--- src/rtl/fp_vec_drain_pkg.sv ---
// fp_vec_drain_pkg: shared fp helpers (element width, NaN/Inf classification) and the IEEE754 struct macro.
`ifndef IEEE754
`define IEEE754(NX, NM) struct packed {logic sign; logic [(NX)-1:0] exp; logic [(NM)-1:0] man;}
`endif
package fp_vec_drain_pkg;
  typedef enum logic {IDLE, DRAIN} state_t;
  function automatic int fp_width(input int nx, input int nm);
    return 1 + nx + nm;
  endfunction
  function automatic logic is_exc(input logic exp_ones);
    return exp_ones;
  endfunction
  function automatic logic is_nan(input logic exp_ones, input logic man_zero);
    return exp_ones & ~man_zero;
  endfunction
  function automatic logic is_inf(input logic exp_ones, input logic man_zero);
    return exp_ones & man_zero;
  endfunction
endpackage

--- src/rtl/fp_vec_drain_classify.sv ---
// fp_classify: combinational NaN/Inf/exceptional flags for one IEEE754 word; built only with FP_VEC_DRAIN_EXC_EN.
`ifdef FP_VEC_DRAIN_EXC_EN
module fp_classify
  import fp_vec_drain_pkg::*;
#(
  parameter int NX = 8,
  parameter int NM = 23
) (
  input  logic [fp_width(NX, NM)-1:0] word,
  output logic                        nan,
  output logic                        inf,
  output logic                        exc
);
  typedef `IEEE754(NX, NM) fp_t;
  fp_t  w_word;
  logic w_exp_ones, w_man_zero;
  assign w_word     = fp_t'(word);
  assign w_exp_ones = &w_word.exp;
  assign w_man_zero = ~|w_word.man;
  assign nan        = is_nan(w_exp_ones, w_man_zero);
  assign inf        = is_inf(w_exp_ones, w_man_zero);
  assign exc        = is_exc(w_exp_ones);
endmodule
`endif

--- src/rtl/fp_vec_drain.sv ---
// fp_vec_drain: latches an N-word IEEE754 vector and streams it out highest index first.
// Optional NaN/Inf flag and saturating counter under macro FP_VEC_DRAIN_EXC_EN.
module fp_vec_drain
  import fp_vec_drain_pkg::*;
#(
  parameter int NX = 8,
  parameter int NM = 23,
  parameter int N  = 4
) (
  input  logic                          clk,
  input  logic                          rst_n,
  input  logic [N*fp_width(NX, NM)-1:0] in_vec,
  input  logic                          in_valid,
  output logic                          in_ready,
  output logic [fp_width(NX, NM)-1:0]   out_data,
  output logic [$clog2(N)-1:0]          out_idx,
  output logic                          out_last,
  output logic                          out_valid,
  input  logic                          out_ready
`ifdef FP_VEC_DRAIN_EXC_EN
  ,
  output logic                          out_exc,
  output logic [15:0]                   exc_cnt
`endif
);
  localparam int W  = fp_width(NX, NM);
  localparam int IW = $clog2(N);
  typedef `IEEE754(NX, NM) fp_t;
  state_t        r_state, w_next;
  fp_t           r_vec [N];
  logic [IW-1:0] r_idx;
  logic          w_accept, w_hs;
  assign w_accept = in_valid && in_ready;
  assign w_hs     = out_valid && out_ready;
  always_ff @(posedge clk or negedge rst_n)
    if (!rst_n) r_state <= IDLE;
    else r_state <= w_next;
  // A new vector arriving on the final handshake keeps the drain going with no bubble.
  always_comb
    w_next = (r_state == IDLE) ? (w_accept ? DRAIN : IDLE)
           : ((w_hs && out_last && !w_accept) ? IDLE : DRAIN);
  always_comb begin
    out_valid = r_state == DRAIN;
    out_last  = out_valid && r_idx == '0;
    in_ready  = rst_n && (!out_valid || (out_ready && out_last));
    out_idx   = r_idx;
    out_data  = out_valid ? W'(r_vec[r_idx]) : '0;
  end
  always_ff @(posedge clk or negedge rst_n)
    if (!rst_n) begin
      r_idx <= '0;
      r_vec <= '{default: '0};
    end else if (w_accept) begin
      r_idx <= IW'(N - 1);
      for (int k = 0; k < N; k++) r_vec[k] <= fp_t'(in_vec[k*W +: W]);
    end else if (w_hs && r_idx != '0) r_idx <= r_idx - IW'(1);
`ifdef FP_VEC_DRAIN_EXC_EN
  logic w_nan, w_inf, w_exc;
  fp_classify #(.NX(NX), .NM(NM)) u_classify (
    .word(out_data),
    .nan (w_nan),
    .inf (w_inf),
    .exc (w_exc)
  );
  assign out_exc = w_exc;
  always_ff @(posedge clk or negedge rst_n)
    if (!rst_n) exc_cnt <= '0;
    else if (w_hs && (w_nan || w_inf) && exc_cnt != 16'hFFFF) exc_cnt <= exc_cnt + 16'd1;
`endif
endmodule

--- config.mk ---
export PLATFORM = ihp-sg13g2
export DESIGN_NAME = fp_vec_drain
export DESIGN_NICKNAME = d
export VERILOG_FILES = /design/src/rtl/fp_vec_drain_pkg.sv /design/src/rtl/fp_vec_drain_classify.sv /design/src/rtl/fp_vec_drain.sv
export SDC_FILE = /design/constraint.sdc
export NUM_CORES = 1
export LEC_CHECK = 0
export BUFFER_PORTS_ARGS = -buffer_cell sg13g2_buf_2
export CAP_MARGIN = 10
export CORE_MARGIN = 22
export CORE_UTILIZATION = 45
export CTS_CLUSTER_DIAMETER = 100
export DETAILED_ROUTE_END_ITERATION = 10
export GPL_TIMING_DRIVEN = 0
export PLACE_DENSITY = 0.7
export RECOVER_POWER = 50
export SYNTH_ARGS = -nofsm -noshare
export SYNTH_HDL_FRONTEND = slang
export SYNTH_SLANG_ARGS = --single-unit
--- constraint.sdc ---
create_clock -name clk -period 1.3 [get_ports clk]
set_input_delay 0.26 -clock clk [delete_from_list [all_inputs] [get_ports clk]]
set_output_delay 0.26 -clock clk [all_outputs]
set_load 0.005 [all_outputs]
==> results of run 1 <==
## cell families (layout without fill, tap and decap cells)
logic type | count (synthesis) | count (layout) | share of synthesized area
and+or+nand+nor | 44 | 44 | 0.0355
AOI/OAI and AO/OA | 3 | 3 | 0.00296
buffers and inverters | 28 | 311 | 0.0589
DFF | 131 | 131 | 0.582
muxes | 160 | 160 | 0.321
## layout make-up
class	count	area [um^2]	share of cell area
inverter	1	5.44	0.000354
clock inverter	3	16.3	0.00106
buffer	24	724	0.0471
clock buffer	49	1500	0.0978
multi-input combinational	207	3970	0.258
timing repair buffer	234	2750	0.179
sequential	131	6420	0.417
## routing by layer
layer   GRT usage  up-vias
Metal1          -     2054
Metal2      0.218     1854
Metal3      0.133       36
Metal4          0        0
Metal5          0        -
## metrics by stage
| step | TNS, ps | util | std cells | setup slack (ps) | area (um^2) |
|---|---|---|---|---|---|
| after detailed placement | -155020 | 0.532 | 582 | -1480 | 12900 |
| after global placement | -273390 | 0.518 | 534 | -1350 | 12600 |
| after CTS | -8600 | 0.630 | 645 | -198 | 15300 |
| final | -7360 | 0.634 | 649 | -162 | 15400 |
| after floorplan | 0 | - | 366 | 186 | 11000 |
| after global routing | -19550 | 0.634 | 649 | -234 | 15400 |
## cells in the final DEF (no fill, tap or decap)
master    count
nor2_2        1
mux4_1       32
buf_2       173
inv_1         4
a21oi_1       1
dfrbpq_2      2
dfrbpq_1    129
nor3_1        1
buf_16       41
nand2_1       6
a21o_2        1
nor2b_1       1
buf_1        33
buf_4        12
buf_8        48
mux2_1      128
nand2_2       1
and2_1       34
o21ai_1       1
## critical path: stages (launching register included)
cell and delay (ps):
dfrbpq_2 200, buf_16 90, buf_8 70, buf_16 80, mux4_1 220, and2_1 90
buf_2 80
## sequential cells by signal, indices dropped and copies added (netlist names)
| signal | cells |
|---|---|
| out_valid | 1 |
| r_vec | 128 |
| out_idx | 2 |
## power by group
group	switching [mW]	internal [mW]
clock	1.48	3.65
combinational	2.04	4.31
sequential	0.686	8.23
total	4.20	16.2
## what timing repair did
action                     4_1_cts  5_1_grt
setup endpoints to repair      165      129
setup buffers                   16        4
resized for setup              105       10
gates cloned                     0        0
pin swaps                        8        3
## worst max-delay path by stage
stage | from | to | slack [ps]
finish | out_idx[0] | out_data[22] | -160
global route | out_idx[0] | out_data[8] | -230
CTS | out_idx[0] | out_data[30] | -200
detailed placement | rst_n | r_vec[99] | -1480
global placement | rst_n | r_vec[69] | -1350
floorplan | out_idx[0] | out_data[0] | 190
==> impl_metrics.toml, run 1 <==
[floorplan]
core-area_um2 = 24300
die_area_um2 = 40200
taps = 0
ios = 169
rows = 41
die_h_um = 201
dieWidth_um = 201
start_util = 0.455

[sta]
final_max_slew_viol_count = 0
timing.final.ws_setup_ps = -162
hold_viol = 0
relSlewSlack = 0.898
rsz0062_at_grt = "yes"
skew_ps = 4.66
fin_crit_sh = 1.12
fmax_ghz = 0.684
worst_slew_pin_slew_ps = 255
fin_crit_ps = 1460
drv_fanout = 1
hold_ws_ps = 85.8
setup_viol = 96

[final_layout]
fin_nets = 780
areaGrowthSynthToFinish_pct = 39.4
nFillCells = 1073
n_antenna_cell = 0
drive_gt1_frac = 0.430

[global_route]
grt_max_degree = 17
grt.overflow.total = 0
antenna_found_initial = 0
grt_pass1_wl_um = 36500
grt_pass1_vias = 4596
grt_use_total = 0.0853

[worst_hold_path]
holdPathEnd = "r_vec[100]"
min_from = "in_vec[4]"
hp-class = "input pin to flop"
holdPathStages = 2

[clock_tree]
insertion_delay_ps = 370
cts_buffers = 49
ctsHoldBuffers = 0
path_clk_slew_ps = 30
clock_path_buffers = 3
cts_root_buf = "buf_8"
cts.sinks = 131
htree_levels = 5
cts_tree = "done"

[synthesis]
ys_top_cells_by_count = "131 x dfrbpq_1, 128 x mux2_1, 34 x and2_1"
yosysTopAreaCellShare = 0.582
synth_seq_area_share = 0.582
netlist.top_cell.by_area = "dfrbpq_1"
netlist_area_um2 = 11000
synthFlopType = "dfrbpq_1"
yosys_warnings = 1
yosysUniqueCellTypes = 18
synth_cells = 366
syn-num-nets = 498
synth.top_cells.by_area = "dfrbpq_1 58%, mux2_1 21%, mux4_1 11%"
syn_avg_cell_area_um2 = 30.1
yosysMostFrequentCell = "dfrbpq_1"
ys_ff_latch = 131

[route]
route.metal3.wl_um = 11100
wl_um = 25400
first_pass_iters = 4
top_layer = "Metal4"
num_vias = 3944
drcViolationCount = 0
viasPerCell = 6.08
wl_per_cell_um = 39.1
wl_metal4_um = 207
drt-metal2-wl_um = 14000
ant_nets = 0
drt_iter0_markers = 172

[critical_path]
r2r_end = "r_vec[46]"
r2r_slack_ps = -40
critPathArrivalTime_ps = 1200
cp_max_fo = 8
r2r_start = "out_idx[0]"
ff2ff_path_depth = 11
startpoint_type = "flop"
required_ps = 1040
critPathKind = "flop to output port"
endpoint_kind = "output port"

[power_and_ir_drop]
power_density_nw_per_um2 = 1330
leakage_nw = 726
fin_total_pwr_mw = 20.4
max-vdd-ir-drop_mv = 15.0

[run]
drv_cap = 0

[placed_design]
io_buffers = 168
hpwl_um = 19700
place.gp.congestion = 0.546

[status]
status = "finished with violations"
violations = "max-fanout violations, negative setup slack"
Power figures use the tool's default switching activity.
==> inputs of run 2 (changes only) <==
- CORE_ASPECT_RATIO: unset -> 0.7
- SETUP_SLACK_MARGIN: unset -> 0.05
- clock period: 1.3 -> 1.37 ns (I/O delays scaled with it)
==> run 2 against run 1 <==
  * The run still ends with max-fanout violations, negative setup slack unresolved
  * Register-to-register slack lost 20 ps
  * Design area increased by 1.2%
  * Sequential power decreased by 4.7%
  * Clock skew rose by 0.62 ps
  * Via count down 2.0%
  * Combinational power shrank 0.8%
  * First-iteration DRC count down 15%
  * Global-route usage about the same
  * Highest routed layer unchanged
  * Critical endpoint is now out_data[3]
  * Flip-flop and latch count is the same
==> impl_metrics.toml, run 2 (same netlist as run 1, synthesis figures left out) <==
[status]
status = "finished with violations"
violations = "max-fanout violations, negative setup slack"

[route]
wl_um = 26100
viasPerCell = 5.97
drt-metal2-wl_um = 13700
wl_per_cell_um = 40.3
ant_nets = 0
wl_metal4_um = 82
first_pass_iters = 4
route.metal3.wl_um = 12400
drcViolationCount = 0
drt_iter0_markers = 147
num_vias = 3866

[critical_path]
crit_path_max_incr_delay_ps = 190
endpoint_kind = "output port"
r2r_start = "out_idx[0]"
path_buf_inv = 5
startpoint = "out_idx[0]"
critPathMostFrequentCell = "buf_16"
critPathTopFamily = "buffers and inverters"
startpoint_type = "flop"
critPathArrivalTime_ps = 1260
critPathKind = "flop to output port"
cp_max_fo = 8
crit_chain = "buf_8, buf_16, buf_16, buf_16, mux4_1, and2_1, buf_2"
required_ps = 1100
crit_path_top_delay_cell = "dfrbpq_2"

[final_layout]
seq_area_um2 = 6420
final_util = 0.649
n_antenna_cell = 0
final_common_cell = "buf_2"
largest_register = "r_vec"
fin_nets = 779
areaGrowthSynthToFinish_pct = 41.1
nFillCells = 1063
largest_register_ff_count = 128
drive_gt1_frac = 0.438
layout_common_cells = "178 x buf_2, 130 x dfrbpq_1, 128 x mux2_1"
multi_input_comb_area_um2 = 3970

[power_and_ir_drop]
pwr-share-seq = 0.432
swShare = 0.207
p_clk_frac = 0.247
cell_internal_pwr_mw = 15.6
leakage_nw = 699
pwr-share-comb = 0.321
switching_power_mw = 4.07
max-vdd-ir-drop_mv = 13.6
power_density_nw_per_um2 = 1260

[worst_hold_path]
hp-class = "input pin to flop"
min_from = "in_vec[20]"

[clock_tree]
path_clk_slew_ps = 20
cts_tree = "done"
cts_buffers = 49
htree_levels = 5
clock_path_buffers = 3
cts_root_buf = "buf_8"
insertion_delay_ps = 360
cts.sinks = 131

[placed_design]
pre_cts_ws_ps = -1330
io_buffers = 168
hpwl_um = 20000
place.gp.congestion = 0.576

[floorplan]
core-area_um2 = 24000
die_area_um2 = 40500
die_h_um = 175
dieWidth_um = 231
start_util = 0.460
ios = 169
taps = 0
rows = 34

[sta]
worst_slew_pin_slew_ps = 243
fmax_ghz = 0.653
relSlewSlack = 0.903
timing.final.ws_setup_ps = -161
fin_crit_ps = 1530
hold_viol = 0
fin_crit_sh = 1.12
rsz0062_at_grt = "yes"
final_max_slew_viol_count = 0
setup_viol = 90
skew_ps = 5.27
finalSetupTns_ps = -7390
drv_fanout = 1

[run]
drv_cap = 0

[global_route]
grt_use_total = 0.0850
grt_pass1_wl_um = 37600
antenna_found_initial = 0
grt.overflow.total = 0
grt_max_degree = 17
grt_pass1_vias = 4539
==> run 2: metal layers <==
| metal | vias to the layer above | GRT usage | share of wire |
|---|---|---|---|
| Metal1 | 2052 | - | - |
| Metal2 | 1797 | 0.197 | 0.52 |
| Metal3 | 17 | 0.149 | 0.47 |
| Metal4 | 0 | 0 | 0.0031 |
| Metal5 | - | 0 | 0 |
==> run 2: layout make-up <==
cell class / instances / share of cell area
clock buffer: 49 / 0.0966
sequential: 131 / 0.412
timing repair buffer: 230 / 0.183
multi-input combinational: 207 / 0.255
inverter: 1 / 0.000350
buffer: 27 / 0.0519
clock inverter: 3 / 0.00105
==> run 2: stage by stage <==
| step | cell area [um^2] | power, mW | hold slack, ps | cells |
|---|---|---|---|---|
| 3_3_place_gp | 12600 | 13.4 | 308 | 534 |
| 6_report | 15600 | 19.6 | 103 | 648 |
| 3_5_place_dp | 12900 | 13.7 | 311 | 581 |
| 2_1_floorplan | 11000 | 11.8 | 299 | 366 |
| 5_1_grt | 15600 | 20.4 | 75.8 | 648 |
| 4_1_cts | 15300 | 19.5 | 80.9 | 643 |
==> run 2: worst paths after layout <==
check | to | slack (ps) | cells past startpoint
max in group asynchronous | r_vec[37] | 490 | 4
min reg2reg | r_vec[8] | 310 | 1
max reg2reg | r_vec[119] | -60 | 13
max | out_data[3] | -160 | 7
min | r_vec[116] | 100 | 2
min in group asynchronous | r_vec[90] | 350 | 2
==> run 2: repair_timing <==
item	in CTS	in global routing
endpoints found under the setup margin	164	151
hold buffers	0	0
setup buffers	11	5
pin swaps	10	17
resized for setup	113	20
cloned	0	0
==> run 2: power by group through the flow <==
stage	logic, mW	registers [mW]	clock network [mW]
6_report	6.30	8.49	4.85
3_5_place_dp	5.17	8.52	0
5_1_grt	6.71	8.65	5.04
2_1_floorplan	3.60	8.24	0
3_3_place_gp	4.93	8.47	0
4_1_cts	6.09	8.50	4.87
==> inputs of run 3 (changes only) <==
- ABC_AREA: unset -> 1
- PLACE_DENSITY: 0.7 -> 0.69
- clock period: 1.37 -> 1.8 ns (I/O delays scaled with it)
==> run 3 against run 2 <==
  * The run ends with max-fanout violations unresolved
  * Synthesized cell count rose by 110%
  * Sequential share of layout area shrank 3.0 points
  * Critical path depth did not move
  * Largest cell class unchanged
  * Utilization grew 0.29 points
  * Cell count is 71% higher
  * Combinational power fell by 19%
  * Area after synthesis increased by 8.8%
  * Setup slack better by 170 ps
  * Clock skew increased by 4.4 ps
==> impl_metrics.toml, run 3 <==
[route]
drt_iter0_markers = 430
wl_metal4_um = 1550
ant_nets = 0
route.metal3.wl_um = 18800
viasPerCell = 6.23
wl_um = 38100
num_vias = 6892
first_pass_iters = 5
drt-metal2-wl_um = 17700
wl_per_cell_um = 34.5
drcViolationCount = 0

[final_layout]
multi_input_comb_area_um2 = 4990
largest_register_ff_count = 128
largest_register = "r_vec"
drive_gt1_frac = 0.285
fin_nets = 1238
seq_area_um2 = 6420
layout_common_cells = "260 x nand2_1, 192 x buf_2, 129 x dfrbpq_1"
areaGrowthSynthToFinish_pct = 39.9
nFillCells = 1315
final_util = 0.652
n_antenna_cell = 0
final_common_cell = "nand2_1"

[synthesis]
yosysTopAreaCellShare = 0.535
ys_top_cells_by_count = "262 x nand2_1, 131 x dfrbpq_1, 128 x nand4_1"
yosysUniqueCellTypes = 16
syn_avg_cell_area_um2 = 15.6
synth_cells = 772
yosysMostFrequentCell = "nand2_1"
synthFlopType = "dfrbpq_1"
syn-num-nets = 904
ys_ff_latch = 131
netlist_area_um2 = 12000
synth_seq_area_share = 0.535
netlist.top_cell.by_area = "dfrbpq_1"
synth.top_cells.by_area = "dfrbpq_1 53%, nand2_1 16%, nand4_1 12%"
yosys_warnings = 1

[placed_design]
pre_cts_ws_ps = -852
place.gp.congestion = 0.568
hpwl_um = 29800
io_buffers = 167

[sta]
hold_ws_ps = 171
timing.final.ws_setup_ps = 13.4
setup_viol = 0
rsz0062_at_grt = "yes"
worst_slew_pin_slew_ps = 292
fin_crit_sh = 0.993
relSlewSlack = 0.884
final_max_slew_viol_count = 0
fin_crit_ps = 1790
skew_ps = 9.62
fmax_ghz = 0.560
hold_viol = 0
drv_fanout = 1

[clock_tree]
insertion_delay_ps = 370
clock_path_buffers = 3
path_clk_slew_ps = 30
cts_root_buf = "buf_8"
cts_tree = "done"
cts.sinks = 131
cts_buffers = 49
ctsHoldBuffers = 0
htree_levels = 5

[global_route]
grt_pass1_wl_um = 55000
grt_pass1_vias = 7222
antenna_found_initial = 0
grt_use_total = 0.114
grt.overflow.total = 0
grt_max_degree = 17

[power_and_ir_drop]
power_density_nw_per_um2 = 898
switching_power_mw = 4.22
max-vdd-ir-drop_mv = 18.1
cell_internal_pwr_mw = 10.9
pwr-share-comb = 0.338
pwr-share-seq = 0.415
p_clk_frac = 0.247
swShare = 0.280
leakage_nw = 693

[critical_path]
required_ps = 1440
critPathKind = "flop to output port"
endpoint_kind = "output port"
crit_path_max_incr_delay_ps = 190
critPathMostFrequentCell = "buf_1"
startpoint_type = "flop"
critPathTopFamily = "buffers and inverters"
crit_path_top_delay_cell = "dfrbpq_2"
critPathArrivalTime_ps = 1430
crit_chain = "buf_8, buf_16, buf_1, buf_1, nand3_1, a21oi_1, buf_2"
cp_max_fo = 8
path_buf_inv = 5

[floorplan]
ios = 169
core-area_um2 = 25800
start_util = 0.466
rows = 35
taps = 0
die_h_um = 181
die_area_um2 = 43200
dieWidth_um = 239

[run]
drv_cap = 0

[worst_hold_path]
hp-class = "input pin to flop"

[status]
status = "finished with violations"
violations = "max-fanout violations"
run 3: cells by family (layout without fill, tap and decap cells):
| logic type | count (synthesis) | after routing | share of synthesized area |
|---|---|---|---|
| AND/OR/NAND/NOR | 493 | 493 | 0.352 |
| flip-flops | 131 | 131 | 0.535 |
| AO/OA/AOI/OAI | 65 | 65 | 0.0538 |
| buffers and inverters | 83 | 418 | 0.0595 |
run 3: through the flow:
stage	power [mW]	instance area, um^2	TNS (ps)	cells
6_report	15.1	16800	0	1107
5_1_grt	15.7	16800	-475	1107
4_1_cts	14.7	16600	-4.21	1100
3_5_place_dp	10.1	14200	-88110	1034
3_3_place_gp	9.76	13500	-197790	939
2_1_floorplan	8.29	12000	0	772
run 3: worst paths after layout:
| path | from | end | slack, ps | cells after the start |
|---|---|---|---|---|
| max in group asynchronous | rst_n | r_vec[123] | 830 | 4 |
| min reg2reg | r_vec[34] | r_vec[34] | 280 | 2 |
| min | in_vec[54] | r_vec[86] | 170 | 3 |
| max | out_idx[1] | out_data[18] | 10 | 7 |
| max reg2reg | out_idx[0] | r_vec[50] | 100 | 15 |
| min in group asynchronous | rst_n | r_vec[8] | 290 | 2 |
run 3: worst reg2reg max path: stages (launching register included):
cell and delay (ps):
dfrbpq_2 190, buf_8 80, buf_16 80, nor2_2 110
nand2_2 70, nand2_2 40, buf_8 80, buf_1 90
nand3_1 100, buf_1 150, buf_4 110, buf_4 100
buf_4 90, buf_1 150, nand2_1 70, nand2_1 60
run 3: routing by layer:
metal   track usage  part of all wire
Metal2        0.254              0.47
Metal3        0.205              0.49
Metal4      0.00261             0.041
Metal5            0            0.0017
run 3: final cells by class:
type	instances	share of cell area
plain buffers	79	0.0547
clock inverters	3	0.000972
flip-flops and latches	131	0.382
inverters	3	0.00140
multi-input cells	558	0.297
repair buffers	284	0.174
clock buffers	49	0.0895
run 3: power groups by stage:
stage / logic, mW / registers [mW] / clock network [mW]
floorplan: 2.18 / 6.11 / 0
global placement: 3.52 / 6.24 / 0
detailed placement: 3.89 / 6.24 / 0
CTS: 4.79 / 6.24 / 3.72
global route: 5.49 / 6.34 / 3.87
finish: 5.09 / 6.26 / 3.72
run 3: repair_timing:
action / in CTS / in global routing
setup buffers: 15 / 6
endpoints found under the setup margin: 154 / 96
gates resized for setup: 115 / 34
pin swaps: 16 / 26
endpoints found under the hold margin: 0 / 0
